===== src/rtl/buffer_pkg.sv =====
// Shared types and default sizing for the circular word buffer and its serial drain stage.
package buffer_pkg;

  localparam int BUF_DATA_WIDTH  = 16;
  localparam int BUF_COUNT_WIDTH = 4;
  localparam int TX_CLKS_PER_BIT = 4;

  typedef enum logic [2:0] {
    IDLE   = 3'd0,
    LOAD   = 3'd1,
    START  = 3'd2,
    DATA   = 3'd3,
    PARITY = 3'd4,
    STOP   = 3'd5
  } tx_state_t;

endpackage


===== src/rtl/buffer_tx_serializer_bit_timer.sv =====
// Bit-period down-counter: ticks on terminal count, reloads on tick or clear.
module bit_timer
  import buffer_pkg::*;
#(
  parameter int CLKS_PER_BIT = TX_CLKS_PER_BIT
) (
  input  logic clock,
  input  logic reset,
  input  logic i_clear,
  output logic o_tick
);

  localparam int TW = (CLKS_PER_BIT > 1) ? $clog2(CLKS_PER_BIT) : 1;
  localparam logic [TW-1:0] RELOAD = TW'(CLKS_PER_BIT - 1);

  logic [TW-1:0] r_count;

  always_ff @(posedge clock) begin
    if (reset)
      r_count <= '0;
    else if (i_clear || (r_count == '0))
      r_count <= RELOAD;
    else
      r_count <= r_count - TW'(1);
  end

  assign o_tick = (r_count == '0);

endmodule


===== src/rtl/buffer_tx_serializer.sv =====
// Buffer drain stage: pops one word per frame and sends start, data MSB-first, optional
// even parity (BUFFER_TX_PARITY_EN), stop on a single-wire line.
//
// state  | meaning
// IDLE   | line high, waiting for enable and a non-empty buffer
// LOAD   | one-cycle pop of the head word into the shift register
// START  | start bit (low)
// DATA   | data bits, MSB first
// PARITY | even-parity bit (only with BUFFER_TX_PARITY_EN)
// STOP   | stop bit (high), then next LOAD or IDLE
module buffer_tx_serializer
  import buffer_pkg::*;
#(
  parameter int DATA_WIDTH   = BUF_DATA_WIDTH,
  parameter int COUNT_WIDTH  = BUF_COUNT_WIDTH,
  parameter int CLKS_PER_BIT = TX_CLKS_PER_BIT
) (
  input  logic                   clock,
  input  logic                   reset,
  input  logic                   i_enable,
  input  logic [DATA_WIDTH-1:0]  i_head,
  input  logic [COUNT_WIDTH-1:0] i_count,
  output logic                   o_pull,
  output logic                   o_tx,
  output logic                   o_busy,
  output logic                   o_frame_done
);

  localparam int BIT_W = $clog2(DATA_WIDTH);
  localparam logic [BIT_W-1:0] LAST_BIT = BIT_W'(DATA_WIDTH - 1);

  tx_state_t             r_state;
  logic [DATA_WIDTH-1:0] r_shift;
  logic [BIT_W-1:0]      r_bit_idx;
  logic                  w_tick;
  logic                  w_clear;
  logic                  w_start;
`ifdef BUFFER_TX_PARITY_EN
  logic                  r_parity;
`endif

  assign w_start = i_enable && (i_count != '0);

  // Timed states only exit on tick, where the timer reloads anyway; holding it
  // cleared through IDLE and LOAD therefore covers every state change.
  assign w_clear = (r_state == IDLE) || (r_state == LOAD);

  bit_timer #(
    .CLKS_PER_BIT(CLKS_PER_BIT)
  ) u_bit_timer (
    .clock  (clock),
    .reset  (reset),
    .i_clear(w_clear),
    .o_tick (w_tick)
  );

  always_ff @(posedge clock) begin
    if (reset) begin
      r_state      <= IDLE;
      r_shift      <= '0;
      r_bit_idx    <= '0;
      o_pull       <= 1'b0;
      o_tx         <= 1'b1;
      o_busy       <= 1'b0;
      o_frame_done <= 1'b0;
`ifdef BUFFER_TX_PARITY_EN
      r_parity     <= 1'b0;
`endif
    end else begin
      o_pull       <= 1'b0;
      o_frame_done <= 1'b0;
      case (r_state)
        IDLE: begin
          if (w_start) begin
            r_state <= LOAD;
            o_pull  <= 1'b1;
            o_busy  <= 1'b1;
          end
        end
        LOAD: begin
          r_shift   <= i_head;
          r_bit_idx <= '0;
`ifdef BUFFER_TX_PARITY_EN
          r_parity  <= ^i_head;
`endif
          o_tx      <= 1'b0;
          r_state   <= START;
        end
        START: begin
          if (w_tick) begin
            o_tx    <= r_shift[DATA_WIDTH-1];
            r_state <= DATA;
          end
        end
        DATA: begin
          if (w_tick) begin
            if (r_bit_idx == LAST_BIT) begin
              r_bit_idx <= '0;
`ifdef BUFFER_TX_PARITY_EN
              o_tx      <= r_parity;
              r_state   <= PARITY;
`else
              o_tx      <= 1'b1;
              r_state   <= STOP;
`endif
            end else begin
              r_bit_idx <= r_bit_idx + BIT_W'(1);
              r_shift   <= r_shift << 1;
              o_tx      <= r_shift[DATA_WIDTH-2];
            end
          end
        end
`ifdef BUFFER_TX_PARITY_EN
        PARITY: begin
          if (w_tick) begin
            o_tx    <= 1'b1;
            r_state <= STOP;
          end
        end
`endif
        STOP: begin
          if (w_tick) begin
            o_frame_done <= 1'b1;
            if (w_start) begin
              r_state <= LOAD;
              o_pull  <= 1'b1;
            end else begin
              r_state <= IDLE;
              o_busy  <= 1'b0;
            end
          end
        end
        default: begin
          r_state <= IDLE;
          o_tx    <= 1'b1;
          o_busy  <= 1'b0;
        end
      endcase
    end
  end

endmodule


===== config.mk =====
export PLATFORM = asap7
export DESIGN_NAME = buffer_tx_serializer
export DESIGN_NICKNAME = d
export VERILOG_FILES = /design/src/rtl/buffer_pkg.sv /design/src/rtl/buffer_tx_serializer_bit_timer.sv /design/src/rtl/buffer_tx_serializer.sv
export SDC_FILE = /design/constraint.sdc
export NUM_CORES = 1
export LEC_CHECK = 0
export ABC_CLOCK_PERIOD_IN_PS = 180
export BUFFER_PORTS_ARGS = -buffer_cell BUFx2_ASAP7_75t_R
export CAP_MARGIN = 30
export CORE_ASPECT_RATIO = 0.8
export CORE_MARGIN = 1
export CORE_UTILIZATION = 46
export CORNER = BC
export CTS_CLUSTER_SIZE = 28
export DETAILED_ROUTE_END_ITERATION = 6
export GPL_TIMING_DRIVEN = 0
export PLACE_DENSITY_LB_ADDON = 0.1
export SETUP_SLACK_MARGIN = 40.0
export SYNTH_ARGS = -nofsm -noshare
export SYNTH_HDL_FRONTEND = slang
export SYNTH_SLANG_ARGS = --single-unit

===== constraint.sdc =====
# times in ps, capacitances in fF
create_clock -name clock -period 180 [get_ports clock]
set_clock_uncertainty 10 [all_clocks]
set_input_delay 36 -clock clock [delete_from_list [all_inputs] [get_ports clock]]
set_output_delay 36 -clock clock [all_outputs]
set_load 5 [all_outputs]

### Yosys cells after proc, flatten, opt, wreduce, memory -nomap -nowiden

Cells that the tools add are included.

* bitwise gates (word level): 3
* add/sub/neg operators: 2
* equal/unequal tests: 12
* multiplexer cells: 26
* reductions and logical operators: 15

Operators by type and width (count)
* 2-to-1 mux 16 bit: 2
* case mux 16 bit (2 select lines): 1
* 2-to-1 mux 3 bit: 5
* case mux 3 bit (5 select lines): 1
* 2-to-1 mux 1 bit: 10
* 2-to-1 mux 4 bit: 2
* inequality test 2 bit (second input constant): 4
* case mux 4 bit (2 select lines): 1
* equality test 3 x 2 -> 1 bit (second input constant): 2
* inequality test 2 x 1 -> 1 bit (second input constant): 3
* AND reduction 3 bit: 2
* AND reduction 5 bit: 1
* adder 4 x 1 -> 4 bit (second input constant): 1
* equality test 4 bit (second input constant): 1
* case mux 1 bit (4 select lines): 1
* AND reduction 4 bit: 1
* nonzero test 4 bit: 1
* OR reduction 2 bit: 2
* equality test 3 x 1 -> 1 bit (second input constant): 1
* equality test 3 bit (second input constant): 1
* zero test 3 bit: 1
* NOT 1 bit: 3
* case mux 1 bit (3 select lines): 1
* OR reduction 3 bit: 1
* 8 further kinds: 9

* word-level logic and storage cells: 66
* bits in registers: 29
* input bits: 23

### Depth between registers and ports, before layout

Gate-level depths: netlist (run 1).

* depth in word-level cells: 5
* gate-level depth with buffers: 6
* gate-level depth less buffers: 4

### By module

Synthesis (run 1) repeated with hierarchy kept, for this count alone.

* cell total of the unflattened synthesis: 182
* area total of the unflattened synthesis: 22.876 um^2

Modules (own cells, without submodules)
* buffer_tx_serializer: area each 21.783 um^2, instances 1, cells each 175
* bit_timer: area each 1.094 um^2, instances 1, cells each 7

### Worst setup path before layout (run 1)

OpenSTA, ideal clock, no wires.

* path kind: register to register
* start point: reg r_bit_idx[0]
* end point: reg r_shift[11]
* arrival: 174.2 ps
* clock period less this slack: 199.4 ps
* slack: -19.4 ps
* path buffers: 2
* stages on the path, launching flop included: 7
* required time: 154.8 ps
* path through: DFFHQNx1 > OR4x1 > OR4x1 > BUFx6f > NAND2x2 > BUFx3 > OA211x2

* cells in the longest elaborated chain, start to end: 3

Ends and longest elaborated chain
* from (decl): RTL line buffer_tx_serializer.sv:34 `logic [BIT_W-1:0] r_bit_idx;`
* from (signal assigned): RTL line buffer_tx_serializer.sv:107 `r_bit_idx <= r_bit_idx + BIT_W'(1);`
* equality test 4 bit: RTL line buffer_tx_serializer.sv:97 `if (r_bit_idx == LAST_BIT) begin`
* inequality test 2 bit (no source line)
* AND reduction 3 bit (no source line)
* to (signal assigned): RTL line buffer_tx_serializer.sv:81 `r_shift <= i_head;`
* to (signal assigned): RTL line buffer_tx_serializer.sv:108 `r_shift <= r_shift << 1;`
* to (decl): RTL line buffer_tx_serializer.sv:33 `logic [DATA_WIDTH-1:0] r_shift;`

No other way between the ends.
A chain may end at the register's enable or synchronous reset.

### Worst setup path after layout (run 1)

* start point: reg r_state[0]
* end point: reg r_shift[13]

* cells in the longest elaborated chain, start to end: 3
* elaborated cells on any way between the ends: 7
* classes of those cells: eq/ne (4); mux (1); reduce/logical (2)

Ends and longest elaborated chain
* from (decl): RTL line buffer_tx_serializer.sv:32 `tx_state_t r_state;`
* from (signal assigned): RTL line buffer_tx_serializer.sv:59 `r_state <= IDLE;`
* from (signal assigned): RTL line buffer_tx_serializer.sv:75 `r_state <= LOAD;`
* from (signal assigned): RTL line buffer_tx_serializer.sv:87 `r_state <= START;`
* equality test 3 x 2 -> 1 bit or equality test 3 x 1 -> 1 bit (tied branches): RTL line buffer_tx_serializer.sv:72 `case (r_state)`
* inequality test 2 bit (no source line), or another cell as far along
* AND reduction 3 bit (no source line)

Parallel ways exist; a longest one is shown, timed or not.

==> flow_metrics.tcl, run 1 <==
set metrics [dict create \
    drt_iter0_markers 61 \
    drive_above_1_share_pct 45.9 \
    yosysTopAreaCell "DFFHQNx1" \
    yosysMostFrequentCell "AO21x1" \
    p_clk_share_pct 24.8 \
    status "complete, but fails checks" \
    cts_num_sinks 29 \
    fp.dieH_um 8.32 \
    worst-setup-path-type "flip-flop to flip-flop" \
    synth.top_cell.area_share_pct 36.8 \
    p_leak_nw 23.8 \
    holdWs_ps 4.30 \
    vias 2003 \
    clock_latency_ps 37 \
    finalCriticalPeriod_ps 187 \
    worstPathArrival_ps 206 \
    portBuffers 25 \
    gp_congestion 0.480 \
    ys_warn_count 1 \
    die-area_sq_um 82.4 \
    syn_nets 215 \
    grt_pass1_wl_um 835 \
    io_pins 27 \
    cp-end-kind "flip-flop" \
    synth_area_leaders "DFFHQNx1 37%, AO21x1 13%, OA211x2 9.1%" \
    syn_avg_cell_area_sq_um 0.120 \
    cp.required_ps 199 \
    ctsHoldBuffers 0 \
    min_path_type "primary input to flip-flop" \
    synth-seq-cells 29 \
    power.density_nw_per_um2 19200 \
    dr_wl_m3_um 249 \
    ir_drop_v 0.00675 \
    grt_overflow 0 \
    drc 0 \
    h-tree-depth 2 \
    tns_ps -78.7 \
    worstMarginPinSlew_ps 36.8 \
    switchingPower_mw 0.170 \
    post-route-util_pct 64.3 \
    cap_violations 0 \
    setup_slack_ps -7.25 \
    internal_power_mw 0.431 \
    nNetsFinal 281 \
    post-route-period-util_pct 104 \
    totalWireLength_um 529 \
    wl_per_cell_um 1.73 \
    fp-row-count 23 \
    switching_share_pct 28.2 \
    n_fill_cell 263 \
    avgViaCountPerCell 6.57 \
    postRouteAntennaNets 0 \
    route.m4.wl_um 48 \
    synthCells 192 \
    dr.pass1.iters 3 \
    grt_max_degree 11 \
    hpwl_um 340 \
    fmax_ghz 5.34 \
    setup_violations 15 \
    finalInstanceArea_sq_um 31.3 \
    fp.dieW_um 9.90 \
    top_signal_layer_used "M5" \
    cts_buffers 5 \
    grt_use_total_pct 7.93 \
    start_util_pct 47.3 \
    hold_viol_final 0 \
    rsz0062_at_grt "yes" \
    ys.flop_type "DFFHQNx1" \
    worst-path-max-fanout 10 \
    grt_pass1_vias 1894 \
    power_frac_comb_pct 28.8 \
    ys_seq_area_share_pct 36.8 \
    coreArea_sq_um 48.6 \
    ys_types 23 \
    synth_commonest_cells "33 x AO21x1, 30 x INVx1, 29 x DFFHQNx1" \
    p_total_mw 0.601 \
    m2Wirelength_um 206 \
    place_area_sq_um 26.6 \
    cp-start-kind "flip-flop" \
    maxSlewHeadroom_pct 88.5 \
    cts_buffer_depth 2 \
    synthArstFlopShare_pct 0 \
    finalMaxSlewViolations 0 \
    n_antenna_cell 0 \
    syn_to_final_growth_pct 36.0 \
    clk_pin_slew_ps 22 \
    root_buffer "BUFx2" \
    seqPwrFrac_pct 46.4 \
    cts_tree "built" \
    violations "setup timing" \
    netlist_area_sq_um 23.0 \
]
==> registers in the layout (all words and copies together), names as in the netlist <==
signal / flops
o_busy: 1
o_frame_done: 1
o_pull: 1
o_tx: 1
r_bit_idx: 4
r_shift: 16
r_state: 3
u_bit_timer.r_count: 2
==> per-layer routing <==
metal / GRT usage (%) / up-vias
M2: 17.7 / 1051
M3: 15.1 / 128
M7: 0 / -
M5: 3.13 / 0
M6: 0 / 0
M1: - / 799
M4: 2.81 / 25
==> cell type report <==
| cell class | count | area, sq um | share of cell area (%) |
|---|---|---|---|
| timing repair buffer | 59 | 5.29 | 16.9 |
| sequential | 29 | 8.50 | 27.2 |
| inverter | 30 | 1.33 | 4.24 |
| multi-input combinational | 118 | 12.0 | 38.5 |
| clock buffer | 8 | 0.627 | 2.01 |
| tap | 46 | 1.34 | 4.29 |
| buffer | 15 | 2.13 | 6.81 |
==> per-stage QoR <==
step,instances,setup slack (ps)
floorplan,192,-15.5
global placement,263,-27.3
detailed placement,263,-28.9
CTS,292,-2.98
global route,305,-10.9
finish,305,-7.25
==> worst max-delay path: stages, from the launching register on <==
cell and delay, ps:
DFFHQNx2 53, BUFx6f 19, OR4x1 29, BUFx6f 17, NAND2x2 11, BUFx6f 16
OA211x2 20
==> cell usage in the layout (no fill, tap or decap), drive strengths merged <==
master / synthesis / final
DFFHQN: 29 / 29
OA211: 18 / 18
AND3: 23 / 23
AND5: 1 / 1
NAND2: 6 / 6
OR4: 7 / 7
INV: 30 / 30
OR3: 2 / 2
AND2: 3 / 3
AOI22: 1 / 1
OR5: 2 / 2
OA21: 4 / 4
AOI21: 8 / 8
BUF: 15 / 82
NOR2: 4 / 4
XOR2: 2 / 2
AND4: 2 / 2
AO21: 33 / 33
OAI21: 2 / 2
==> worst paths after layout <==
check / from / to / slack, ps / depth (start not counted)
max: r_state[0] / r_shift[13] / -7 / 6
min: reset / o_busy / 4 / 2
max reg2reg: r_state[0] / r_shift[13] / -7 / 6
min reg2reg: r_shift[0] / r_shift[0] / 37 / 2
==> cell families after synthesis <==
kind of cell | count (synthesis) | synth area share, %
compound gates | 66 | 29.2
flops | 29 | 36.8
simple gates | 50 | 20.2
buf+inv | 45 | 12.4
xor+xnor | 2 | 1.40
==> power groups by stage <==
stage                     Clock (mW)  Combinational, mW  Sequential, mW
after global routing           0.158              0.179           0.279
after floorplan                    0              0.117           0.288
after detailed placement           0              0.140           0.290
final                          0.149              0.173           0.279
after CTS                      0.150              0.156           0.279
after global placement             0              0.138           0.289
==> timing repair <==
action / 4_1_cts / 5_1_grt
gates resized for setup: 22 / 6
setup endpoints to repair: 31 / 31
setup buffers: 20 / 13
pin swaps: 13 / 19
gates cloned: 1 / 0
(Power assumes the default switching activity.)
==> run 2: changes to the inputs <==
--- a/config.mk
+++ b/config.mk
@@ -6,5 +6,5 @@
 export NUM_CORES = 1
 export LEC_CHECK = 0
-export ABC_CLOCK_PERIOD_IN_PS = 180
+export ABC_CLOCK_PERIOD_IN_PS = 160
 export BUFFER_PORTS_ARGS = -buffer_cell BUFx2_ASAP7_75t_R
 export CAP_MARGIN = 30
==> constraint.sdc (replaced) <==
# times in ps, capacitances in fF
create_clock -name clock -period 160 [get_ports clock]
set_clock_uncertainty 10 [all_clocks]
set_input_delay 16 -clock clock [delete_from_list [all_inputs] [get_ports clock]]
set_output_delay 16 -clock clock [all_outputs]
set_load 5 [all_outputs]
==> run 2 against run 1 <==
  * The flow still finishes with violations (setup timing)
  * First-iteration DRC count is 23% lower
  * Clock power grew 11%
  * Non-clock buffer count increased by 10
  * Die area stayed put
  * Sequential power up 12%
  * Critical endpoint is now r_shift[9]
  * Largest cell class unchanged
  * Largest power group unchanged
==> flow_metrics.tcl, run 2 (synthesis results as in run 1) <==
set metrics [dict create \
    status "complete, but fails checks" \
    violations "setup timing" \
    worst-path-max-fanout 5 \
    worstPathArrival_ps 203 \
    ff2ff_path_depth 6 \
    clock_latency_ps 36 \
    grt_overflow 0 \
    avgViaCountPerCell 6.44 \
    root_buffer "BUFx2" \
    start_util_pct 47.3 \
    die-area_sq_um 82.4 \
    n_antenna_cell 0 \
    hold_viol_final 0 \
    grt_use_total_pct 8.29 \
    drt_iter0_markers 47 \
    ir_drop_v 0.00708 \
    rsz0062_at_grt "yes" \
    r2r_slack_ps -25 \
    post-route-util_pct 67.0 \
    wl_per_cell_um 1.72 \
    grt_max_degree 11 \
    route.m4.wl_um 56 \
    coreArea_sq_um 48.6 \
    finalCriticalPeriod_ps 185 \
    fmax_ghz 5.40 \
    postRouteAntennaNets 0 \
    drc 0 \
    hp-start "i_head[12]" \
    min_to "r_shift[12]" \
    worst-setup-path-type "flip-flop to flip-flop" \
    dr_wl_m3_um 256 \
    largest-register "r_shift" \
    worstHoldPathCells 3 \
    h-tree-depth 2 \
    cts_num_sinks 29 \
    cp-start-kind "flip-flop" \
    finalMaxSlewViolations 0 \
    nNetsFinal 291 \
    post-route-period-util_pct 116 \
    final_common_cell "BUFx2" \
    fp-row-count 23 \
    maxSlewHeadroom_pct 90.9 \
    cp.required_ps 178 \
    final_cell_mix "40 x BUFx2, 33 x AO21x1, 28 x INVx1, 26 x DFFHQNx1, 25 x BUFx6f" \
    grt_pass1_wl_um 857 \
    gp_congestion 0.483 \
    p_leak_nw 25.7 \
    min_path_type "primary input to flip-flop" \
    portBuffers 25 \
    cts_tree "built" \
    setup_slack_ps -25.2 \
    dr.pass1.iters 3 \
    power.density_nw_per_um2 21000 \
    grt_pass1_vias 1988 \
    worstMarginPinSlew_ps 29.3 \
    fp.dieH_um 8.32 \
    cts_buffer_depth 2 \
    cp-startpoint "r_bit_idx[0]" \
    syn_to_final_growth_pct 41.7 \
    cts_buffers 5 \
    largest_reg_flops 16 \
    setup_violations 23 \
    clk_pin_slew_ps 21 \
    fp.dieW_um 9.90 \
    vias 2030 \
    place_ws_ps -48.8 \
    reg2reg_from "r_bit_idx[0]" \
    hpwl_um 342 \
    drive_above_1_share_pct 48.7 \
    io_pins 27 \
    cp-end-kind "flip-flop" \
    m2Wirelength_um 205 \
    cap_violations 0 \
    totalWireLength_um 541 \
    reg_top3 "r_shift: 16 flops, r_bit_idx: 4 flops, r_state: 3 flops" \
    r2r_end "r_shift[9]" \
]
run 2: final cells by class:
| type | count | area, sq um |
|---|---|---|
| Sequential cell | 29 | 8.50 |
| Timing Repair Buffer | 69 | 6.53 |
| Inverter | 30 | 1.34 |
| Fill cell | 253 | 16.1 |
| Multi-Input combinational cell | 118 | 12.0 |
| Tap cell | 46 | 1.34 |
| Buffer | 15 | 2.17 |
| Clock buffer | 8 | 0.627 |
run 2: power by group:
| group | internal, mW | leakage (nW) | switching [mW] |
|---|---|---|---|
| clock | 0.0727 | 0.391 | 0.0936 |
| sequential | 0.303 | 4.78 | 0.00989 |
| combinational | 0.116 | 20.6 | 0.0893 |
run 2: per-layer routing:
layer  part of all wire [%]  up-vias  track usage, %
M1                        -      819               -
M2                       38     1055            17.9
M3                       47      133            16.4
M4                       10       23            2.91
M5                      4.1        0            3.18
M6                        0        0               0
M7                        0        -               0
run 2: timing repair:
action,in CTS,in global routing
resized for setup,32,11
hold endpoints to repair,7,3
pin swaps,11,19
cloned,4,2
hold buffers,5,3
setup buffers,23,7
setup endpoints to repair,33,33
run 2: worst max path at each step:
stage | cells after the start | to
after floorplan | 6 | r_shift[11]
after global placement | 6 | r_shift[14]
after global routing | 6 | r_shift[8]
after detailed placement | 6 | r_shift[14]
final | 6 | r_shift[9]
after CTS | 6 | r_shift[5]
run 2: critical path: stages, from the launching register on:
cell and delay [ps]:
DFFHQNx1 40, OR4x1 32, OR4x1 28, BUFx6f 17, NAND2x2 13, BUFx6f 16, OA211x2 19
run 2: metrics by stage:
step	TNS, ps	cells	power, mW	instance area [sq um]	hold WS, ps
after detailed placement	-744	263	0.483	26.6	24.9
after global routing	-517	315	0.700	32.6	0.116
after CTS	-387	303	0.668	31.1	0.0669
after floorplan	-505	192	0.456	23.5	12.4
after global placement	-719	263	0.481	26.6	24.5
final	-410	315	0.685	32.6	0.807
==> run 3: changes to the inputs <==
- REMOVE_ABC_BUFFERS: unset -> 1
==> run 3 against run 2 <==
  * The flow still finishes with violations (setup timing)
  * Worst setup slack worse by 8.5 ps
  * Largest power group unchanged
  * Register-to-register slack got worse by 8 ps
  * Non-clock buffer count decreased by 4
  * Critical path type unchanged
  * Clock power up 30%
==> flow_metrics.tcl, run 3 (synthesis results as in run 1) <==
set metrics [dict create \
    io_pins 27 \
    cap_violations 0 \
    setup_slack_ps -33.7 \
    largest-register "r_shift" \
    maxSlewHeadroom_pct 70.3 \
    cts_tree "built" \
    vias 2081 \
    fp.dieH_um 8.32 \
    cts_num_sinks 29 \
    finalMaxSlewViolations 0 \
    worstPathArrival_ps 213 \
    syn_to_final_growth_pct 39.2 \
    p_clk_share_pct 30.1 \
    internal_power_mw 0.520 \
    cts_buffer_depth 2 \
    postRouteAntennaNets 0 \
    h-tree-depth 2 \
    grt_max_degree 23 \
    root_buffer "BUFx2" \
    setup_violations 25 \
    rsz0062_at_grt "yes" \
    status "complete, but fails checks" \
    largest_reg_flops 16 \
    cts_buffers 5 \
    switching_share_pct 27.5 \
    cp.required_ps 180 \
    min_path_type "primary input to flip-flop" \
    seqPwrFrac_pct 43.8 \
    r2r_slack_ps -34 \
    violations "setup timing" \
    fp-row-count 23 \
    final_cell_mix "48 x BUFx2, 33 x AO21x1, 30 x INVx1, 25 x DFFHQNx1" \
    grt_pass1_vias 1843 \
    cp-end-kind "flip-flop" \
    cp-start-kind "flip-flop" \
    fin_cells 314 \
    dr.pass1.iters 4 \
    start_util_pct 47.3 \
    coreArea_sq_um 48.6 \
    post-route-period-util_pct 121 \
    holdWs_ps 2.43 \
    p_leak_nw 24.5 \
    switchingPower_mw 0.198 \
    totalWireLength_um 550 \
    dr_wl_m3_um 251 \
    portBuffers 26 \
    power_frac_comb_pct 26.2 \
    reg_top3 "r_shift: 16 flops, r_bit_idx: 4 flops, r_state: 3 flops" \
    hpwl_um 276 \
    drive_above_1_share_pct 47.8 \
    hold_viol_final 0 \
    finalCriticalPeriod_ps 194 \
    grt_use_total_pct 7.86 \
    worst-setup-path-type "flip-flop to flip-flop" \
    dpl.cell_count 249 \
    wl_per_cell_um 1.75 \
    drc 0 \
    final_common_cell "BUFx2" \
    fmax_ghz 5.16 \
    clk_pin_slew_ps 20 \
    n_antenna_cell 0 \
    route.m4.wl_um 70 \
    clock_latency_ps 38 \
    avgViaCountPerCell 6.63 \
    ir_drop_v 0.00742 \
    worstMarginPinSlew_ps 95.0 \
    power.density_nw_per_um2 22400 \
    gp_congestion 0.510 \
    m2Wirelength_um 206 \
    worst-path-max-fanout 8 \
    nNetsFinal 290 \
    grt_pass1_wl_um 825 \
    drt_iter0_markers 25 \
    grt_overflow 0 \
    fp.dieW_um 9.90 \
    die-area_sq_um 82.4 \
]
run 3: changes by cell type in the layout (fill, tap and decap cells not counted), sizes merged:
cell,previous run,this run
NAND2,6,7
BUF,92,88
OA211,18,20
run 3: worst paths after layout:
check          startpoint           end  cells after the start
max reg2reg  r_bit_idx[2]    r_shift[9]                      5
min             i_head[0]    r_shift[0]                      5
min reg2reg  r_bit_idx[3]  r_bit_idx[3]                      2
max          r_bit_idx[2]    r_shift[9]                      5
run 3: what timing repair did:
| action | in CTS | in global routing |
|---|---|---|
| endpoints found under the setup margin | 33 | 33 |
| endpoints found under the hold margin | 17 | 5 |
| pin swaps | 17 | 17 |
| setup buffers | 17 | 15 |
| resized for setup | 26 | 7 |
| gates cloned | 4 | 2 |
| hold buffers | 14 | 5 |
run 3: cell type report:
| cell class | instances | area (sq um) |
|---|---|---|
| Inverter | 30 | 1.31 |
| Sequential cell | 29 | 8.53 |
| Tap cell | 46 | 1.34 |
| Fill cell | 239 | 16.6 |
| Timing Repair Buffer | 80 | 7.71 |
| Multi-Input combinational cell | 121 | 12.3 |
| Clock buffer | 8 | 0.831 |
run 3: metrics by stage:
step | util, % | total power, mW | setup slack, ps | TNS, ps | area [sq um]
after floorplan | - | 0.439 | -101 | -1945 | 21.4
after global placement | 50.8 | 0.465 | -139 | -2769 | 24.7
after detailed placement | 50.8 | 0.467 | -143 | -2822 | 24.7
after CTS | 60.6 | 0.696 | -32.6 | -545 | 29.5
after global routing | 65.8 | 0.735 | -35.7 | -622 | 32.0
final | 65.8 | 0.718 | -33.7 | -563 | 32.0
run 3: power by group through the flow:
stage	sequential (mW)	combinational [mW]	clock (mW)
final	0.314	0.188	0.216
after global routing	0.315	0.195	0.225
after CTS	0.317	0.164	0.216
after detailed placement	0.329	0.138	0
after global placement	0.329	0.136	0
after floorplan	0.327	0.112	0
run 3: layer usage:
layer  vias up  GRT usage [%]  share of wire [%]
M5           0           3.23                4.0
M4          22           2.61                 13
M7           -              0                  0
M1         824              -                  -
M3         163           14.3                 46
M2        1072           18.3                 37
M6           0              0                  0
run 3: worst max-delay path, cell delays in order (launching register included):
cell      delay [ps]
DFFHQNx1          46
OR4x1             33
OR4x2             38
BUFx6f            18
NAND2x2           14
OA211x2           25
